--- config.mk ---
export PLATFORM = asap7
export DESIGN_NAME = load_unit_flat
export DESIGN_NICKNAME = d
export VERILOG_FILES = /design/src/rtl/load_unit_if.sv /design/src/rtl/load_unit.sv /design/src/flat_wrapper.sv
export SDC_FILE = /design/constraint.sdc
export NUM_CORES = 1
export LEC_CHECK = 0
export BUFFER_PORTS_ARGS = -buffer_cell BUFx2_ASAP7_75t_R
export CORE_MARGIN = 0.5
export CORE_UTILIZATION = 45
export CORNER = BC
export DETAILED_ROUTE_END_ITERATION = 12
export PLACE_DENSITY = 0.67
export SLEW_MARGIN = 10
export SYNTH_ARGS = -nofsm -noshare
export SYNTH_HDL_FRONTEND = slang
export SYNTH_SLANG_ARGS = --single-unit
export TNS_END_PERCENT = 20
--- constraint.sdc ---
# times in ps, capacitances in fF
create_clock -name clk -period 419 [get_ports clk]
set_input_delay 20.95 -clock clk [delete_from_list [all_inputs] [get_ports clk]]
set_output_delay 20.95 -clock clk [all_outputs]
set_load 5 [all_outputs]
--- src/rtl/load_unit_if.sv ---
// Load unit bus bundle: request/response handshake toward the datapath and
// the word-read port toward data memory.
interface load_unit_if #(
  parameter int ADDR_WIDTH = 32
);
  logic                  req_valid;
  logic                  req_ready;
  logic [ADDR_WIDTH-1:0] req_addr;
  logic [2:0]            req_funct3;
  logic                  rsp_valid;
  logic [31:0]           rsp_data;
  logic                  rsp_err;
  logic                  mem_req;
  logic [ADDR_WIDTH-1:0] mem_addr;
  logic                  mem_rvalid;
  logic [31:0]           mem_rdata;

  // master: datapath + memory side; slave: the load unit itself
  modport master (
    output req_valid, req_addr, req_funct3, mem_rvalid, mem_rdata,
    input  req_ready, rsp_valid, rsp_data, rsp_err, mem_req, mem_addr
  );
  modport slave (
    input  req_valid, req_addr, req_funct3, mem_rvalid, mem_rdata,
    output req_ready, rsp_valid, rsp_data, rsp_err, mem_req, mem_addr
  );
endinterface

--- src/rtl/load_unit.sv ---
// Multicycle RISC-V load reader: one or two word reads per load, misaligned
// accesses crossing a word boundary are stitched, then sign/zero-extended.
module load_unit #(
  parameter int ADDR_WIDTH = 32
) (
  input  logic       clk,
  input  logic       reset,
  load_unit_if.slave bus
);
  typedef enum logic [2:0] {IDLE, RD0, WAIT0, RD1, WAIT1, DONE} state_t;

  state_t                state;
  logic [ADDR_WIDTH-1:0] addr_q;
  logic [ADDR_WIDTH-1:0] mem_addr_q;
  logic [2:0]            f3_q;
  logic [31:0]           lo_q;
  logic [31:0]           rsp_data_q;
  logic                  req_ready_q, rsp_valid_q, rsp_err_q, mem_req_q;
  logic                  split;
  logic [ADDR_WIDTH-1:0] word_b;

  function automatic logic legal(input logic [2:0] f3);
    return f3 inside {3'b000, 3'b001, 3'b010, 3'b100, 3'b101};
  endfunction

  function automatic logic [31:0] extract(input logic [31:0] hi, input logic [31:0] lo,
                                          input logic [1:0] off, input logic [2:0] f3);
    logic [31:0] sh;
    sh = 32'({hi, lo} >> {off, 3'b000});
    case (f3)
      3'b000:  extract = {{24{sh[7]}}, sh[7:0]};
      3'b001:  extract = {{16{sh[15]}}, sh[15:0]};
      3'b100:  extract = {24'h0, sh[7:0]};
      3'b101:  extract = {16'h0, sh[15:0]};
      default: extract = sh;
    endcase
  endfunction

  // halfword at offset 3, or any misaligned word, spills into the next word
  assign split  = (f3_q[1:0] == 2'b01 && addr_q[1:0] == 2'b11) ||
                  (f3_q[1:0] == 2'b10 && addr_q[1:0] != 2'b00);
  assign word_b = {addr_q[ADDR_WIDTH-1:2], 2'b00} + ADDR_WIDTH'(4);

  always_ff @(posedge clk or posedge reset) begin
    if (reset) begin
      state       <= IDLE;
      addr_q      <= '0;
      f3_q        <= '0;
      lo_q        <= '0;
      mem_addr_q  <= '0;
      rsp_data_q  <= '0;
      req_ready_q <= 1'b1;
      rsp_valid_q <= 1'b0;
      rsp_err_q   <= 1'b0;
      mem_req_q   <= 1'b0;
    end else begin
      rsp_valid_q <= 1'b0;
      mem_req_q   <= 1'b0;
      case (state)
        IDLE: if (bus.req_valid) begin
          addr_q      <= bus.req_addr;
          f3_q        <= bus.req_funct3;
          req_ready_q <= 1'b0;
          if (legal(bus.req_funct3)) begin
            state      <= RD0;
            mem_req_q  <= 1'b1;
            mem_addr_q <= {bus.req_addr[ADDR_WIDTH-1:2], 2'b00};
          end else begin
            state       <= DONE;
            rsp_valid_q <= 1'b1;
            rsp_err_q   <= 1'b1;
            rsp_data_q  <= '0;
          end
        end
        RD0: state <= WAIT0;
        WAIT0: if (bus.mem_rvalid) begin
          lo_q <= bus.mem_rdata;
          if (split) begin
            state      <= RD1;
            mem_req_q  <= 1'b1;
            mem_addr_q <= word_b;
          end else begin
            state       <= DONE;
            rsp_valid_q <= 1'b1;
            rsp_err_q   <= 1'b0;
            rsp_data_q  <= extract(32'h0, bus.mem_rdata, addr_q[1:0], f3_q);
          end
        end
        RD1: state <= WAIT1;
        WAIT1: if (bus.mem_rvalid) begin
          state       <= DONE;
          rsp_valid_q <= 1'b1;
          rsp_err_q   <= 1'b0;
          rsp_data_q  <= extract(bus.mem_rdata, lo_q, addr_q[1:0], f3_q);
        end
        DONE: begin
          state       <= IDLE;
          req_ready_q <= 1'b1;
        end
        default: begin
          state       <= IDLE;
          req_ready_q <= 1'b1;
        end
      endcase
    end
  end

  assign bus.req_ready = req_ready_q;
  assign bus.rsp_valid = rsp_valid_q;
  assign bus.rsp_data  = rsp_data_q;
  assign bus.rsp_err   = rsp_err_q;
  assign bus.mem_req   = mem_req_q;
  assign bus.mem_addr  = mem_addr_q;
endmodule

--- src/flat_wrapper.sv ---
// flat-port wrapper written by rule: the top's interface ports become plain ports
module load_unit_flat 
#(
  parameter int ADDR_WIDTH = 32
)
  (clk, reset, bus_req_valid, bus_req_addr, bus_req_funct3, bus_mem_rvalid, bus_mem_rdata, bus_req_ready, bus_rsp_valid, bus_rsp_data, bus_rsp_err, bus_mem_req, bus_mem_addr);
  load_unit_if #(.ADDR_WIDTH(ADDR_WIDTH)) bus_i ();
  input  logic clk;
  input  logic reset;
  input wire logic [$bits(bus_i.req_valid)-1:0] bus_req_valid;
  input wire logic [$bits(bus_i.req_addr)-1:0] bus_req_addr;
  input wire logic [$bits(bus_i.req_funct3)-1:0] bus_req_funct3;
  input wire logic [$bits(bus_i.mem_rvalid)-1:0] bus_mem_rvalid;
  input wire logic [$bits(bus_i.mem_rdata)-1:0] bus_mem_rdata;
  output wire logic [$bits(bus_i.req_ready)-1:0] bus_req_ready;
  output wire logic [$bits(bus_i.rsp_valid)-1:0] bus_rsp_valid;
  output wire logic [$bits(bus_i.rsp_data)-1:0] bus_rsp_data;
  output wire logic [$bits(bus_i.rsp_err)-1:0] bus_rsp_err;
  output wire logic [$bits(bus_i.mem_req)-1:0] bus_mem_req;
  output wire logic [$bits(bus_i.mem_addr)-1:0] bus_mem_addr;
  assign bus_i.req_valid = bus_req_valid;
  assign bus_i.req_addr = bus_req_addr;
  assign bus_i.req_funct3 = bus_req_funct3;
  assign bus_i.mem_rvalid = bus_mem_rvalid;
  assign bus_i.mem_rdata = bus_mem_rdata;
  assign bus_req_ready = bus_i.req_ready;
  assign bus_rsp_valid = bus_i.rsp_valid;
  assign bus_rsp_data = bus_i.rsp_data;
  assign bus_rsp_err = bus_i.rsp_err;
  assign bus_mem_req = bus_i.mem_req;
  assign bus_mem_addr = bus_i.mem_addr;
  load_unit #(.ADDR_WIDTH(ADDR_WIDTH)) u_core (.clk(clk), .reset(reset), .bus(bus_i));
endmodule
==> Flow_metrics.wiki, run 1 <==
{| class="wikitable"
! Metric !! Value
|-
| Die Y-Extent || 17.8 um
|-
| Setup CP Type || reg2reg
|-
| Total power density per cell area || around 24,000 nW/um^2
|-
| Area grow syn2layout || 27.3%
|-
| Highest fanout seen on the critical path || 42
|-
| Worst skew pair latency || 63 ps
|-
| Synth cell count leaders || 136 x DFFASRHQNx1_ASAP7_75t_R, 130 x NAND2x1_ASAP7_75t_R, 104 x AO21x1_ASAP7_75t_R, 104 x OA21x2_ASAP7_75t_R, 89 x INVx1_ASAP7_75t_R
|-
| Diodes inserted || 0
|-
| Count of cells resized by post-cts repair || 0
|-
| Setup bufs post-CTS || 0
|-
| Most used standard cell by instance count after synthesis || DFFASRHQNx1_ASAP7_75t_R
|-
| Clk sink count || 136
|-
| Maximum clock rate || 2990 MHz
|-
| DR WL M4 || 389 um
|-
| All-Layer GR Usage || 0.118
|-
| Cell type with the highest aggregate area in the netlist || DFFASRHQNx1_ASAP7_75t_R
|-
| Via count of the first global-routing pass || ~9,400
|-
| Post-DR wirelength/cell || 2.04 um
|-
| Violated checks || hold timing
|-
| Die W || 17.8 um
|-
| Ports placed on the boundary || ~140
|-
| Endpoint kind of the worst setup timing path || flip-flop
|-
| Share of synthesized registers carrying an async set or reset || 1.00
|-
| Required time at the worst-slack endpoint || 475 ps
|-
| Clock transition at path regs || 12 ps
|-
| Number of nets in the layout || approximately 1,400
|-
| H-tree levels || 4
|-
| Total count of max-transition violations in the final report || 0
|-
| Actual transition at the worst max-transition pin || about 220 ps
|-
| Area share of the largest cell type after synthesis || 0.404
|-
| Leakage || 84.9 nW
|-
| Via/cell ratio || ~7.1
|-
| Placed cell area || between 100 and 150 um^2
|-
| Fillcell total || 1,564
|-
| Row cnt || 62
|-
| Number of warnings reported in the yosys synthesis log || 1
|-
| Setup repair after global routing missed its margin || no
|-
| First-pass iteration count of the detailed router || 4
|-
| Half-perimeter wire length after placement || 2050 um
|-
| Relative slew slack || 0.298
|-
| Startpoint types || flip-flop
|-
| TritonCTS clock tree || built
|-
| Flip-flop and latch count after synthesis || 136
|-
| Worst EP arrival || 390 ps
|-
| Grt ovf || 0
|-
| Post-Synthesis Cell Area || 128 um^2
|-
| Share of synthesized area occupied by flip-flops and latches || 0.404
|-
| Endpoints failing hold || 1
|-
| Count of buffers from port buffering || around 140
|-
| Final RePlAce weighted congestion || 0.574
|-
| Largest buffer count on any clock path || 2
|-
| DR DRC count || 0
|-
| Number of max-cap violations || 0
|-
| Placeable core region || 281 um^2
|-
| Critical R2R Capture || u_core.bus.rsp_data[9]$_DFFE_PP0P_
|-
| Clock buffer count from CTS || 17
|-
| Maximum clock skew at final layout || 4.31 ps
|-
| Cell types with the largest area share after synthesis || DFFASRHQNx1_ASAP7_75t_R 40%, NAND2x1_ASAP7_75t_R 8.9%, OA21x2_ASAP7_75t_R 8.3%, AO21x1_ASAP7_75t_R 7.1%, OA211x2_ASAP7_75t_R 5.4%
|-
| Total length of routed wires || 3090 um
|-
| Mapped Avg Cell Area || between 0.1 and 0.15 um^2
|-
| Area of the die || between 300 and 400 um^2
|-
| Setup slack of the most critical reg-to-reg path || 85 ps
|-
| Peak supply drop || 6.77 mV
|-
| Count of routing violations after the opening detailed-route iteration || 229
|-
| Final instance area || 163 um^2
|-
| Unique masters post-synth || 34
|-
| First-pass GRT wire length || around 4900 um
|-
| Synth Flop Type || DFFASRHQNx1_ASAP7_75t_R
|-
| Sum of routed wire segments on M2 || between 1000 and 1500 um
|-
| Post-layout min period || 334 ps
|-
| Maximum number of pins on one net before global-route repair || 67
|-
| Critical register-to-register path startpoint || u_core.addr_q[0]$_DFFE_PP0P_
|-
| Vias after detailed routing || 10,700
|-
| Run status || finished, violations left
|-
| M3 routed wirelength || 1370 um
|-
| Number of instances in the synthesized netlist || 949
|-
| Length in cells of the worst reg-to-reg path || 7
|-
| Clock root buffer || BUFx4_ASAP7_75t_R
|-
| Fraction of layout instances using a drive strength above 1 || 0.457
|-
| Initial core utilization || 0.454
|-
| Number of nets with antenna violations after detailed routing || 0
|-
| Final Setup Violations || 0
|-
| Post-Route Hold Slack || -0.160 ps
|-
| Final total negative setup slack || 0 ps
|-
| Worst min-delay path class || in2async
|-
| Tcrit/Tclk final || 0.798
|}
report_power, final:
part,internal [W],switching [W],total [W]
clock network,0.000314,0.000210,0.000525
logic,0.00112,0.00113,0.00225
registers,0.000868,0.000256,0.00112
total,0.00230,0.00160,0.00390
flip-flops by register name (all words and copies together) (netlist names), 3 cells and up:
name                 cells
u_core.addr_q           32
u_core.bus.mem_addr     30
u_core.bus.rsp_data     32
u_core.f3_q              3
u_core.state             3
u_core.lo_q             32
worst max-delay path: stages (launching register included):
cell and delay (ps):
DFFASRHQNx1_ASAP7_75t_R 90, INVx1_ASAP7_75t_R 49, BUFx3_ASAP7_75t_R 46, OA211x2_ASAP7_75t_R 54, OA21x2_ASAP7_75t_R 17, OA21x2_ASAP7_75t_R 16
AO21x1_ASAP7_75t_R 16, OA21x2_ASAP7_75t_R 17
cell usage in the layout, fill, tap and decap left out, types with 7 or more instances in the layout:
cell type / instances
TIEHIx1_ASAP7_75t_R: 136
OR4x1_ASAP7_75t_R: 7
NAND2x1_ASAP7_75t_R: 128
DFFASRHQNx1_ASAP7_75t_R: 136
AOI22x1_ASAP7_75t_R: 23
AO21x1_ASAP7_75t_R: 104
AOI21x1_ASAP7_75t_R: 16
BUFx10_ASAP7_75t_R: 16
AND3x1_ASAP7_75t_R: 12
BUFx2_ASAP7_75t_R: 340
AND2x2_ASAP7_75t_R: 38
OR3x1_ASAP7_75t_R: 24
AO32x1_ASAP7_75t_R: 14
AO221x1_ASAP7_75t_R: 12
OA211x2_ASAP7_75t_R: 59
OA21x2_ASAP7_75t_R: 104
BUFx3_ASAP7_75t_R: 13
OAI21x1_ASAP7_75t_R: 20
INVx1_ASAP7_75t_R: 88
OR2x2_ASAP7_75t_R: 22
XNOR2x2_ASAP7_75t_R: 7
AO22x1_ASAP7_75t_R: 10
AOI211x1_ASAP7_75t_R: 10
stage by stage:
step	cells	hold WS [ps]	util	setup slack [ps]	power [W]
2_1_floorplan	1085	25.8	-	44.3	0.00293
3_3_place_gp	1277	38.2	0.507	106	0.00319
3_5_place_dp	1277	38.1	0.507	101	0.00320
4_1_cts	1509	0.169	0.578	96.3	0.00388
5_1_grt	1511	0.241	0.579	83.5	0.00402
6_report	1511	-0.160	0.579	84.7	0.00390
cells by family after synthesis:
kind of cell,after synthesis,share of synthesized area
AO/OA/AOI/OAI,380,0.329
XOR/XNOR,13,0.0163
buffers and inverters,173,0.0795
flip-flops,136,0.404
other,2,0.000685
AND/OR/NAND/NOR,245,0.171
metal layers:
layer,share of wire,global-route usage
M7,0,0
M6,0,0
M2,0.41,0.316
M4,0.13,0.0380
M3,0.45,0.209
M5,0.021,0.0234
area by class of cell:
type | count | area [um^2] | share of cell area
Multi-Input combinational cell | 638 | 66.1 | 0.406
Sequential cell | 136 | 51.6 | 0.317
Timing Repair Buffer | 354 | 26.1 | 0.161
Tie cell | 138 | 6.04 | 0.0371
Clock buffer | 23 | 4.55 | 0.0280
Inverter | 90 | 3.99 | 0.0246
Tap cell | 124 | 3.62 | 0.0222
Clock inverter | 8 | 0.700 | 0.00430
how the worst max path moves through the flow:
stage,startpoint,endpoint,cells past startpoint
floorplan,reset,u_core.bus.req_ready$_DFFE_PP1P_,1
global placement,u_core.addr_q[0]$_DFFE_PP0P_,u_core.bus.rsp_data[8]$_DFFE_PP0P_,7
detailed placement,u_core.state[1]$_DFFE_PP0P_,u_core.bus.mem_addr[28]$_DFFE_PP0P_,8
CTS,u_core.state[1]$_DFFE_PP0P_,u_core.bus.mem_addr[28]$_DFFE_PP0P_,8
global route,u_core.addr_q[0]$_DFFE_PP0P_,u_core.bus.rsp_data[8]$_DFFE_PP0P_,7
finish,u_core.addr_q[0]$_DFFE_PP0P_,u_core.bus.rsp_data[9]$_DFFE_PP0P_,7
timing repair:
action / 4_1_cts / 5_1_grt
endpoints found under the hold margin: 132 / 2
setup endpoints to repair: 0 / 0
hold buffers: 201 / 2
(Power assumes the default switching activity.)
==> run 2: changes to the inputs <==
PLACE_DENSITY = 0.69   (was 0.67)
clock period = 300 ps   (was 419 ps; I/O delays follow)
==> Flow_metrics.wiki, run 2 (synthesis gave the netlist of run 1 again) <==
{| class="wikitable"
! Metric !! Value
|-
| Actual transition at the worst max-transition pin || 178 ps (-46.4 ps)
|-
| Total length of routed wires || 3150 um (+2.1%)
|-
| P_sw || 0.00231 W (+45%)
|-
| Via/cell ratio || 7.00 (-1.3%)
|-
| Number of max-cap violations || 0 (unchanged)
|-
| Area grow syn2layout || 31.9%
|-
| Half-perimeter wire length after placement || 2030 um (-0.62%)
|-
| Endpoints failing hold || 0 (-1)
|-
| Most common cell after layout, fill and taps aside || BUFx2_ASAP7_75t_R
|-
| Maximum clock skew at final layout || 4.78 ps (+0.469 ps)
|-
| Area of the die || 319 um^2 (unchanged)
|-
| Final Setup Violations || 0 (unchanged)
|-
| Total internal power || 0.00321 W (+40%)
|-
| Post-Route Hold Slack || 2.48 ps (+2.64 ps)
|-
| Via count of the first global-routing pass || 9,836 (+4.2%)
|-
| Power share of the combinational group || 0.594 (+0.017)
|-
| Total count of max-transition violations in the final report || 0 (unchanged)
|-
| Vias after detailed routing || 10,900 (+2.1%)
|-
| Final RePlAce weighted congestion || 0.554 (-3.5%)
|-
| Die W || 17.8 um (unchanged)
|-
| Setup CP Type || reg2reg
|-
| Count of buffers from port buffering || 136 (unchanged)
|-
| H-tree levels || 4 (unchanged)
|-
| Peak supply drop || 9.84 mV (+45%)
|-
| Grt ovf || 0 (unchanged)
|-
| DR DRC count || 0 (unchanged)
|-
| TritonCTS clock tree || built
|-
| Largest buffer count on any clock path || 2 (unchanged)
|-
| Leakage || 88.0 nW (+3.7%)
|-
| Leading cell types in the layout, fill and taps excluded || 375 x BUFx2_ASAP7_75t_R, 136 x DFFASRHQNx1_ASAP7_75t_R, 136 x TIEHIx1_ASAP7_75t_R
|-
| Setup bufs post-CTS || 0 (unchanged)
|-
| Net switching share of the total power || 0.418 (+0.00863)
|-
| Row cnt || 62 (unchanged)
|-
| All-Layer GR Usage || 0.121 (+0.00292)
|-
| Total power density per cell area || 32,700 nW/um^2 (+37%)
|-
| Worst min-delay path class || in2reg
|-
| Die Y-Extent || 17.8 um (unchanged)
|-
| Fraction of layout instances using a drive strength above 1 || 0.477 (+0.0200)
|-
| CTS hold repair buffers || 235 (+17%)
|-
| Final total negative setup slack || 0 ps (unchanged)
|-
| Startpoint types || flip-flop
|-
| Clk pwr share || 0.131 (-0.004)
|-
| Endpoint kind of the worst setup timing path || flip-flop
|-
| Initial core utilization || 0.454 (unchanged)
|-
| Worst EP arrival || 337 ps (-53 ps)
|-
| Maximum clock rate || 3570 MHz (+19%)
|-
| Number of nets with antenna violations after detailed routing || 0 (unchanged)
|-
| Run status || finished clean
|-
| Clock buffer count from CTS || 17 (unchanged)
|-
| Fillcell total || 1,482 (-5.2%)
|-
| Tcrit/Tclk final || 0.934 (+0.136)
|-
| Required time at the worst-slack endpoint || 357 ps (-118 ps)
|-
| Clock transition at path regs || 15 ps (+3 ps)
|-
| First-pass iteration count of the detailed router || 4 (unchanged)
|-
| Ports placed on the boundary || 139 (unchanged)
|-
| Number of nets in the layout || 1,498 (+3.6%)
|-
| Setup repair after global routing missed its margin || no
|-
| Power share of the sequential group || 0.276 (-0.013)
|-
| Clock root buffer || BUFx4_ASAP7_75t_R
|-
| Post-layout min period || 280 ps (-54.0 ps)
|-
| Placeable core region || 281 um^2 (unchanged)
|-
| Count of cells resized by post-cts repair || 0 (unchanged)
|-
| Relative slew slack || 0.443 (+0.145)
|-
| Worst skew pair latency || 64 ps (about the same)
|-
| Post-DR wirelength/cell || 2.01 um (-1.3%)
|-
| Diodes inserted || 0 (unchanged)
|-
| Highest fanout seen on the critical path || 20 (-52%)
|-
| Clk sink count || 136 (unchanged)
|-
| First-pass GRT wire length || 4980 um (+2.3%)
|-
| Count of routing violations after the opening detailed-route iteration || 315 (+38%)
|-
| Maximum number of pins on one net before global-route repair || 67 (unchanged)
|}
## run 2: cell count changes in the layout (fill, tap and decap cells not counted), moves of 2 or more
cell / change
CKINVDCx6p67_ASAP7_75t_R: +2
BUFx3_ASAP7_75t_R: +11
BUFx6f_ASAP7_75t_R: +5
BUFx12_ASAP7_75t_R: -3
CKINVDCx5p33_ASAP7_75t_R: +6
BUFx2_ASAP7_75t_R: +35
INVx4_ASAP7_75t_R: -3
INVx5_ASAP7_75t_R: +2
## run 2: power by group through the flow
| stage | clock network, W | logic, W | registers [W] |
|---|---|---|---|
| final | 0.000722 | 0.00327 | 0.00152 |
| after global routing | 0.000753 | 0.00340 | 0.00154 |
| after CTS | 0.000727 | 0.00324 | 0.00152 |
| after detailed placement | 0 | 0.00299 | 0.00153 |
| after global placement | 0 | 0.00298 | 0.00153 |
| after floorplan | 0 | 0.00259 | 0.00149 |
## run 2: area by class of cell
class                      instances  area (um^2)  area share
clock buffer                      18         3.60      0.0214
clock inverter                    14         3.19      0.0189
inverter                          90         3.99      0.0237
multi-input combinational        638         66.1       0.392
sequential                       136         51.6       0.306
tap                              124         3.62      0.0215
tie                              138         6.04      0.0358
timing repair buffer             406         30.5       0.181
## run 2: per-stage QoR
step	setup WS [ps]	std cells	total power, W	cell area, um^2	utilization
after CTS	21.2	1560	0.00549	168	0.598
after floorplan	37.5	1085	0.00408	134	-
after global routing	10.6	1564	0.00569	169	0.599
final	19.8	1564	0.00552	169	0.599
after global placement	28.4	1293	0.00451	144	0.513
after detailed placement	23.9	1293	0.00452	144	0.513
## run 2: final timing paths
path | start | end | slack (ps) | cells past startpoint
hold reg to reg | u_core.bus.rsp_data[21]$_DFFE_PP0P_ | u_core.bus.rsp_data[21]$_DFFE_PP0P_ | 39 | 1
min in group asynchronous | reset | u_core.bus.rsp_data[10]$_DFFE_PP0P_ | 11 | 5
hold / removal | bus_req_addr[0] | u_core.addr_q[0]$_DFFE_PP0P_ | 2 | 5
setup reg to reg | u_core.addr_q[1]$_DFFE_PP0P_ | u_core.bus.mem_addr[31]$_DFFE_PP0P_ | 20 | 7
setup / recovery | u_core.addr_q[1]$_DFFE_PP0P_ | u_core.bus.mem_addr[31]$_DFFE_PP0P_ | 20 | 7
max in group asynchronous | reset | u_core.bus.mem_addr[27]$_DFFE_PP0P_ | 197 | 6
## run 2: critical path, stage by stage, from the launching register on
cell,delay [ps]
DFFASRHQNx1_ASAP7_75t_R,64
AND2x2_ASAP7_75t_R,24
OR3x1_ASAP7_75t_R,28
AND3x1_ASAP7_75t_R,16
AO221x1_ASAP7_75t_R,27
INVx1_ASAP7_75t_R,45
NAND2x1_ASAP7_75t_R,32
OA211x2_ASAP7_75t_R,32
## run 2: routing by layer
metal | global-route usage | wire length (um) | vias to the layer above
M1 | - | - | 4112
M2 | 0.311 | 1230 | 5975
M3 | 0.230 | 1490 | 744
M4 | 0.0283 | 350 | 114
M5 | 0.0277 | 80 | 0
M6 | 0 | 0 | 0
M7 | 0 | 0 | -
==> run 3: changes to the inputs <==
RECOVER_POWER = 100   (was unset)
==> Flow_metrics.wiki, run 3 (synthesis gave the netlist of run 1 again) <==
{| class="wikitable"
! Metric !! Value
|-
| Overall power consumption || 0.00551 W (about the same)
|-
| Post-layout min period || 285 ps (+4.88 ps)
|-
| Total count of max-transition violations in the final report || 56 (+56)
|-
| Relative slew slack || -0.160 (-0.603)
|-
| Capturing element of the worst setup path || u_core.bus.mem_addr[31]$_DFFE_PP0P_
|-
| Longest individual stage delay on the worst path || 64 ps (about the same)
|-
| Post-DR wirelength/cell || 2.01 um (about the same)
|-
| Tcrit/Tclk final || 0.950 (+0.0163)
|-
| Total length of routed wires || 3150 um (about the same)
|-
| Diodes inserted || 0 (unchanged)
|-
| DR WL M4 || 350 um (unchanged)
|-
| H-tree levels || 4 (unchanged)
|-
| Final RePlAce weighted congestion || 0.554 (unchanged)
|-
| Number of nets with antenna violations after detailed routing || 0 (unchanged)
|-
| Number of cells on the critical path || 7 (unchanged)
|-
| Clk sink count || 136 (unchanged)
|-
| Die W || 17.8 um (unchanged)
|-
| Cell family with most CP delay || simple AND/OR/NAND/NOR gates
|-
| Peak supply drop || 9.90 mV (+0.55%)
|-
| Endpoint kind of the worst setup timing path || flip-flop
|-
| Worst min-delay path startpoint || bus_req_addr[0]
|-
| Most numerous cell on the critical path || OR3x1_ASAP7_75t_R
|-
| Area grow syn2layout || 31.6%
|-
| First element of the critical path || u_core.addr_q[1]$_DFFE_PP0P_
|-
| Leakage || 87.5 nW (-0.65%)
|-
| Number of max-cap violations || 1 (+1)
|-
| Initial core utilization || 0.454 (unchanged)
|-
| Number of nets in the layout || 1,498 (unchanged)
|-
| Endpoints failing hold || 0 (unchanged)
|-
| Worst EP arrival || 342 ps (+5 ps)
|-
| DR DRC count || 0 (unchanged)
|-
| Startpoint types || flip-flop
|-
| Count of routing violations after the opening detailed-route iteration || 312 (-0.95%)
|-
| Sum of routed wire segments on M2 || 1230 um (about the same)
|-
| Maximum clock rate || 3510 MHz (-1.7%)
|-
| Crit path cell chain || AND2x2 -> OR3x1 -> AND3x1 -> AO221x1 -> BUFx3 -> OR3x1 -> OA211x2
|-
| M3 routed wirelength || 1480 um (-0.34%)
|-
| Final total negative setup slack || 0 ps (unchanged)
|-
| Setup CP Type || reg2reg
|-
| Sum of buffers and inverters on the critical path || 1 (unchanged)
|-
| Number of non-filler instances in the completed layout || 1,564 (unchanged)
|-
| Final instance area || 168 um^2 (-0.20%)
|-
| Maximum number of pins on one net before global-route repair || 67 (unchanged)
|-
| Setup repair after global routing missed its margin || no
|-
| Leading cell types in the layout, fill and taps excluded || 384 x BUFx2_ASAP7_75t_R, 136 x DFFASRHQNx1_ASAP7_75t_R, 136 x TIEHIx1_ASAP7_75t_R
|-
| Count of buffers from port buffering || 136 (unchanged)
|-
| First-pass iteration count of the detailed router || 4 (unchanged)
|-
| Highest fanout seen on the critical path || 43 (+110%)
|-
| Ports placed on the boundary || 139 (unchanged)
|-
| Fraction of layout instances using a drive strength above 1 || 0.476 (-0.000694)
|-
| Run status || finished, violations left
|-
| Die Y-Extent || 17.8 um (unchanged)
|-
| Critical register-to-register path startpoint || u_core.addr_q[1]$_DFFE_PP0P_
|-
| Critical R2R Capture || u_core.bus.mem_addr[31]$_DFFE_PP0P_
|-
| First-pass GRT wire length || 4980 um (unchanged)
|-
| Grt ovf || 0 (unchanged)
|-
| Via/cell ratio || 7.01 (+0.13%)
|-
| Largest buffer count on any clock path || 2 (unchanged)
|-
| Row cnt || 62 (unchanged)
|-
| Vias after detailed routing || 11,000 (+0.13%)
|-
| Placed cell area || 144 um^2 (unchanged)
|-
| Clock buffer count from CTS || 17 (unchanged)
|-
| Worst skew pair latency || 64 ps (about the same)
|-
| Violated checks || capacitance limit, slew limit
|-
| Dpl cells || 1,293 (unchanged)
|-
| Worst min-delay path class || in2reg
|-
| TritonCTS clock tree || built
|-
| Clock transition at path regs || 15 ps (about the same)
|-
| Worst setup slack after placement || 23.9 ps (unchanged)
|-
| All-Layer GR Usage || 0.121 (unchanged)
|-
| Count of cells resized by post-cts repair || 0 (unchanged)
|-
| Half-perimeter wire length after placement || 2030 um (unchanged)
|-
| Required time at the worst-slack endpoint || 357 ps (about the same)
|-
| Actual transition at the worst max-transition pin || 371 ps (+193 ps)
|-
| Slack of the critical path || 14.9 ps (-4.88 ps)
|-
| Length in cells of the worst reg-to-reg path || 7 (unchanged)
|-
| Via count of the first global-routing pass || 9,836 (unchanged)
|-
| Placeable core region || 281 um^2 (unchanged)
|-
| Area of the die || 319 um^2 (unchanged)
|-
| Setup slack of the most critical reg-to-reg path || 15 ps (-5 ps)
|-
| Maximum clock skew at final layout || 4.72 ps (-0.0573 ps)
|-
| Standard cell with the maximum stage delay on the critical path || DFFASRHQNx1_ASAP7_75t_R
|-
| Most common cell after layout, fill and taps aside || BUFx2_ASAP7_75t_R
|-
| Clock root buffer || BUFx4_ASAP7_75t_R
|-
| Final Setup Violations || 0 (unchanged)
|-
| Total power density per cell area || 32,800 nW/um^2 (+0.15%)
|}
run 3: cell types whose count changed in the layout (fill, tap and decap cells not counted):
cell                delta
BUFx2_ASAP7_75t_R      +9
BUFx3_ASAP7_75t_R      -6
BUFx6f_ASAP7_75t_R     -3
INVx1_ASAP7_75t_R      +1
INVx3_ASAP7_75t_R      -1
run 3: what timing repair did:
item	CTS	global route
endpoints found under the hold margin	157	4
setup buffers	0	0
hold buffers	235	4
run 3: layer usage:
metal  vias up  track usage  part of all wire
M5           0       0.0277             0.026
M1        4112            -                 -
M6           0            0                 0
M3         760        0.230              0.47
M2        5972        0.311              0.39
M4         115       0.0283              0.11
M7           -            0                 0
run 3: worst min-delay path, delay by kind of cell:
family	cells	cell delay, ps
buf+inv	4	47
compound gates	1	15
run 3: per-stage QoR:
step | util | hold WS (ps)
after global placement | 0.513 | 32.5
after global routing | 0.598 | 0.0478
after CTS | 0.598 | 0.0791
final | 0.598 | 2.53
after floorplan | - | 19.9
after detailed placement | 0.513 | 32.4
run 3: worst min path at each step:
stage | to | slack [ps] | cells after the start
global placement | u_core.addr_q[16]$_DFFE_PP0P_ | 33 | 2
floorplan | u_core.lo_q[23]$_DFFE_PP0P_ | 20 | 1
global route | u_core.addr_q[0]$_DFFE_PP0P_ | 0.05 | 5
finish | u_core.addr_q[0]$_DFFE_PP0P_ | 3 | 5
detailed placement | u_core.addr_q[1]$_DFFE_PP0P_ | 32 | 2
CTS | u_core.addr_q[16]$_DFFE_PP0P_ | 0.08 | 5
run 3: power breakdown:
group	leakage [nW]	switching [W]	internal, W	total [W]
Sequential	16.5	0.000309	0.00121	0.00152
Combinational	66.3	0.00165	0.00162	0.00327
Clock	4.67	0.000347	0.000377	0.000724
run 3: layout make-up:
class / count / area, um^2
clock buffer: 18 / 3.60
clock inverter: 14 / 3.19
fill: 1483 / 113
inverter: 90 / 3.97
multi-input combinational: 638 / 66.1
sequential: 136 / 51.6
tap: 124 / 3.62
tie: 138 / 6.04
timing repair buffer: 406 / 30.2
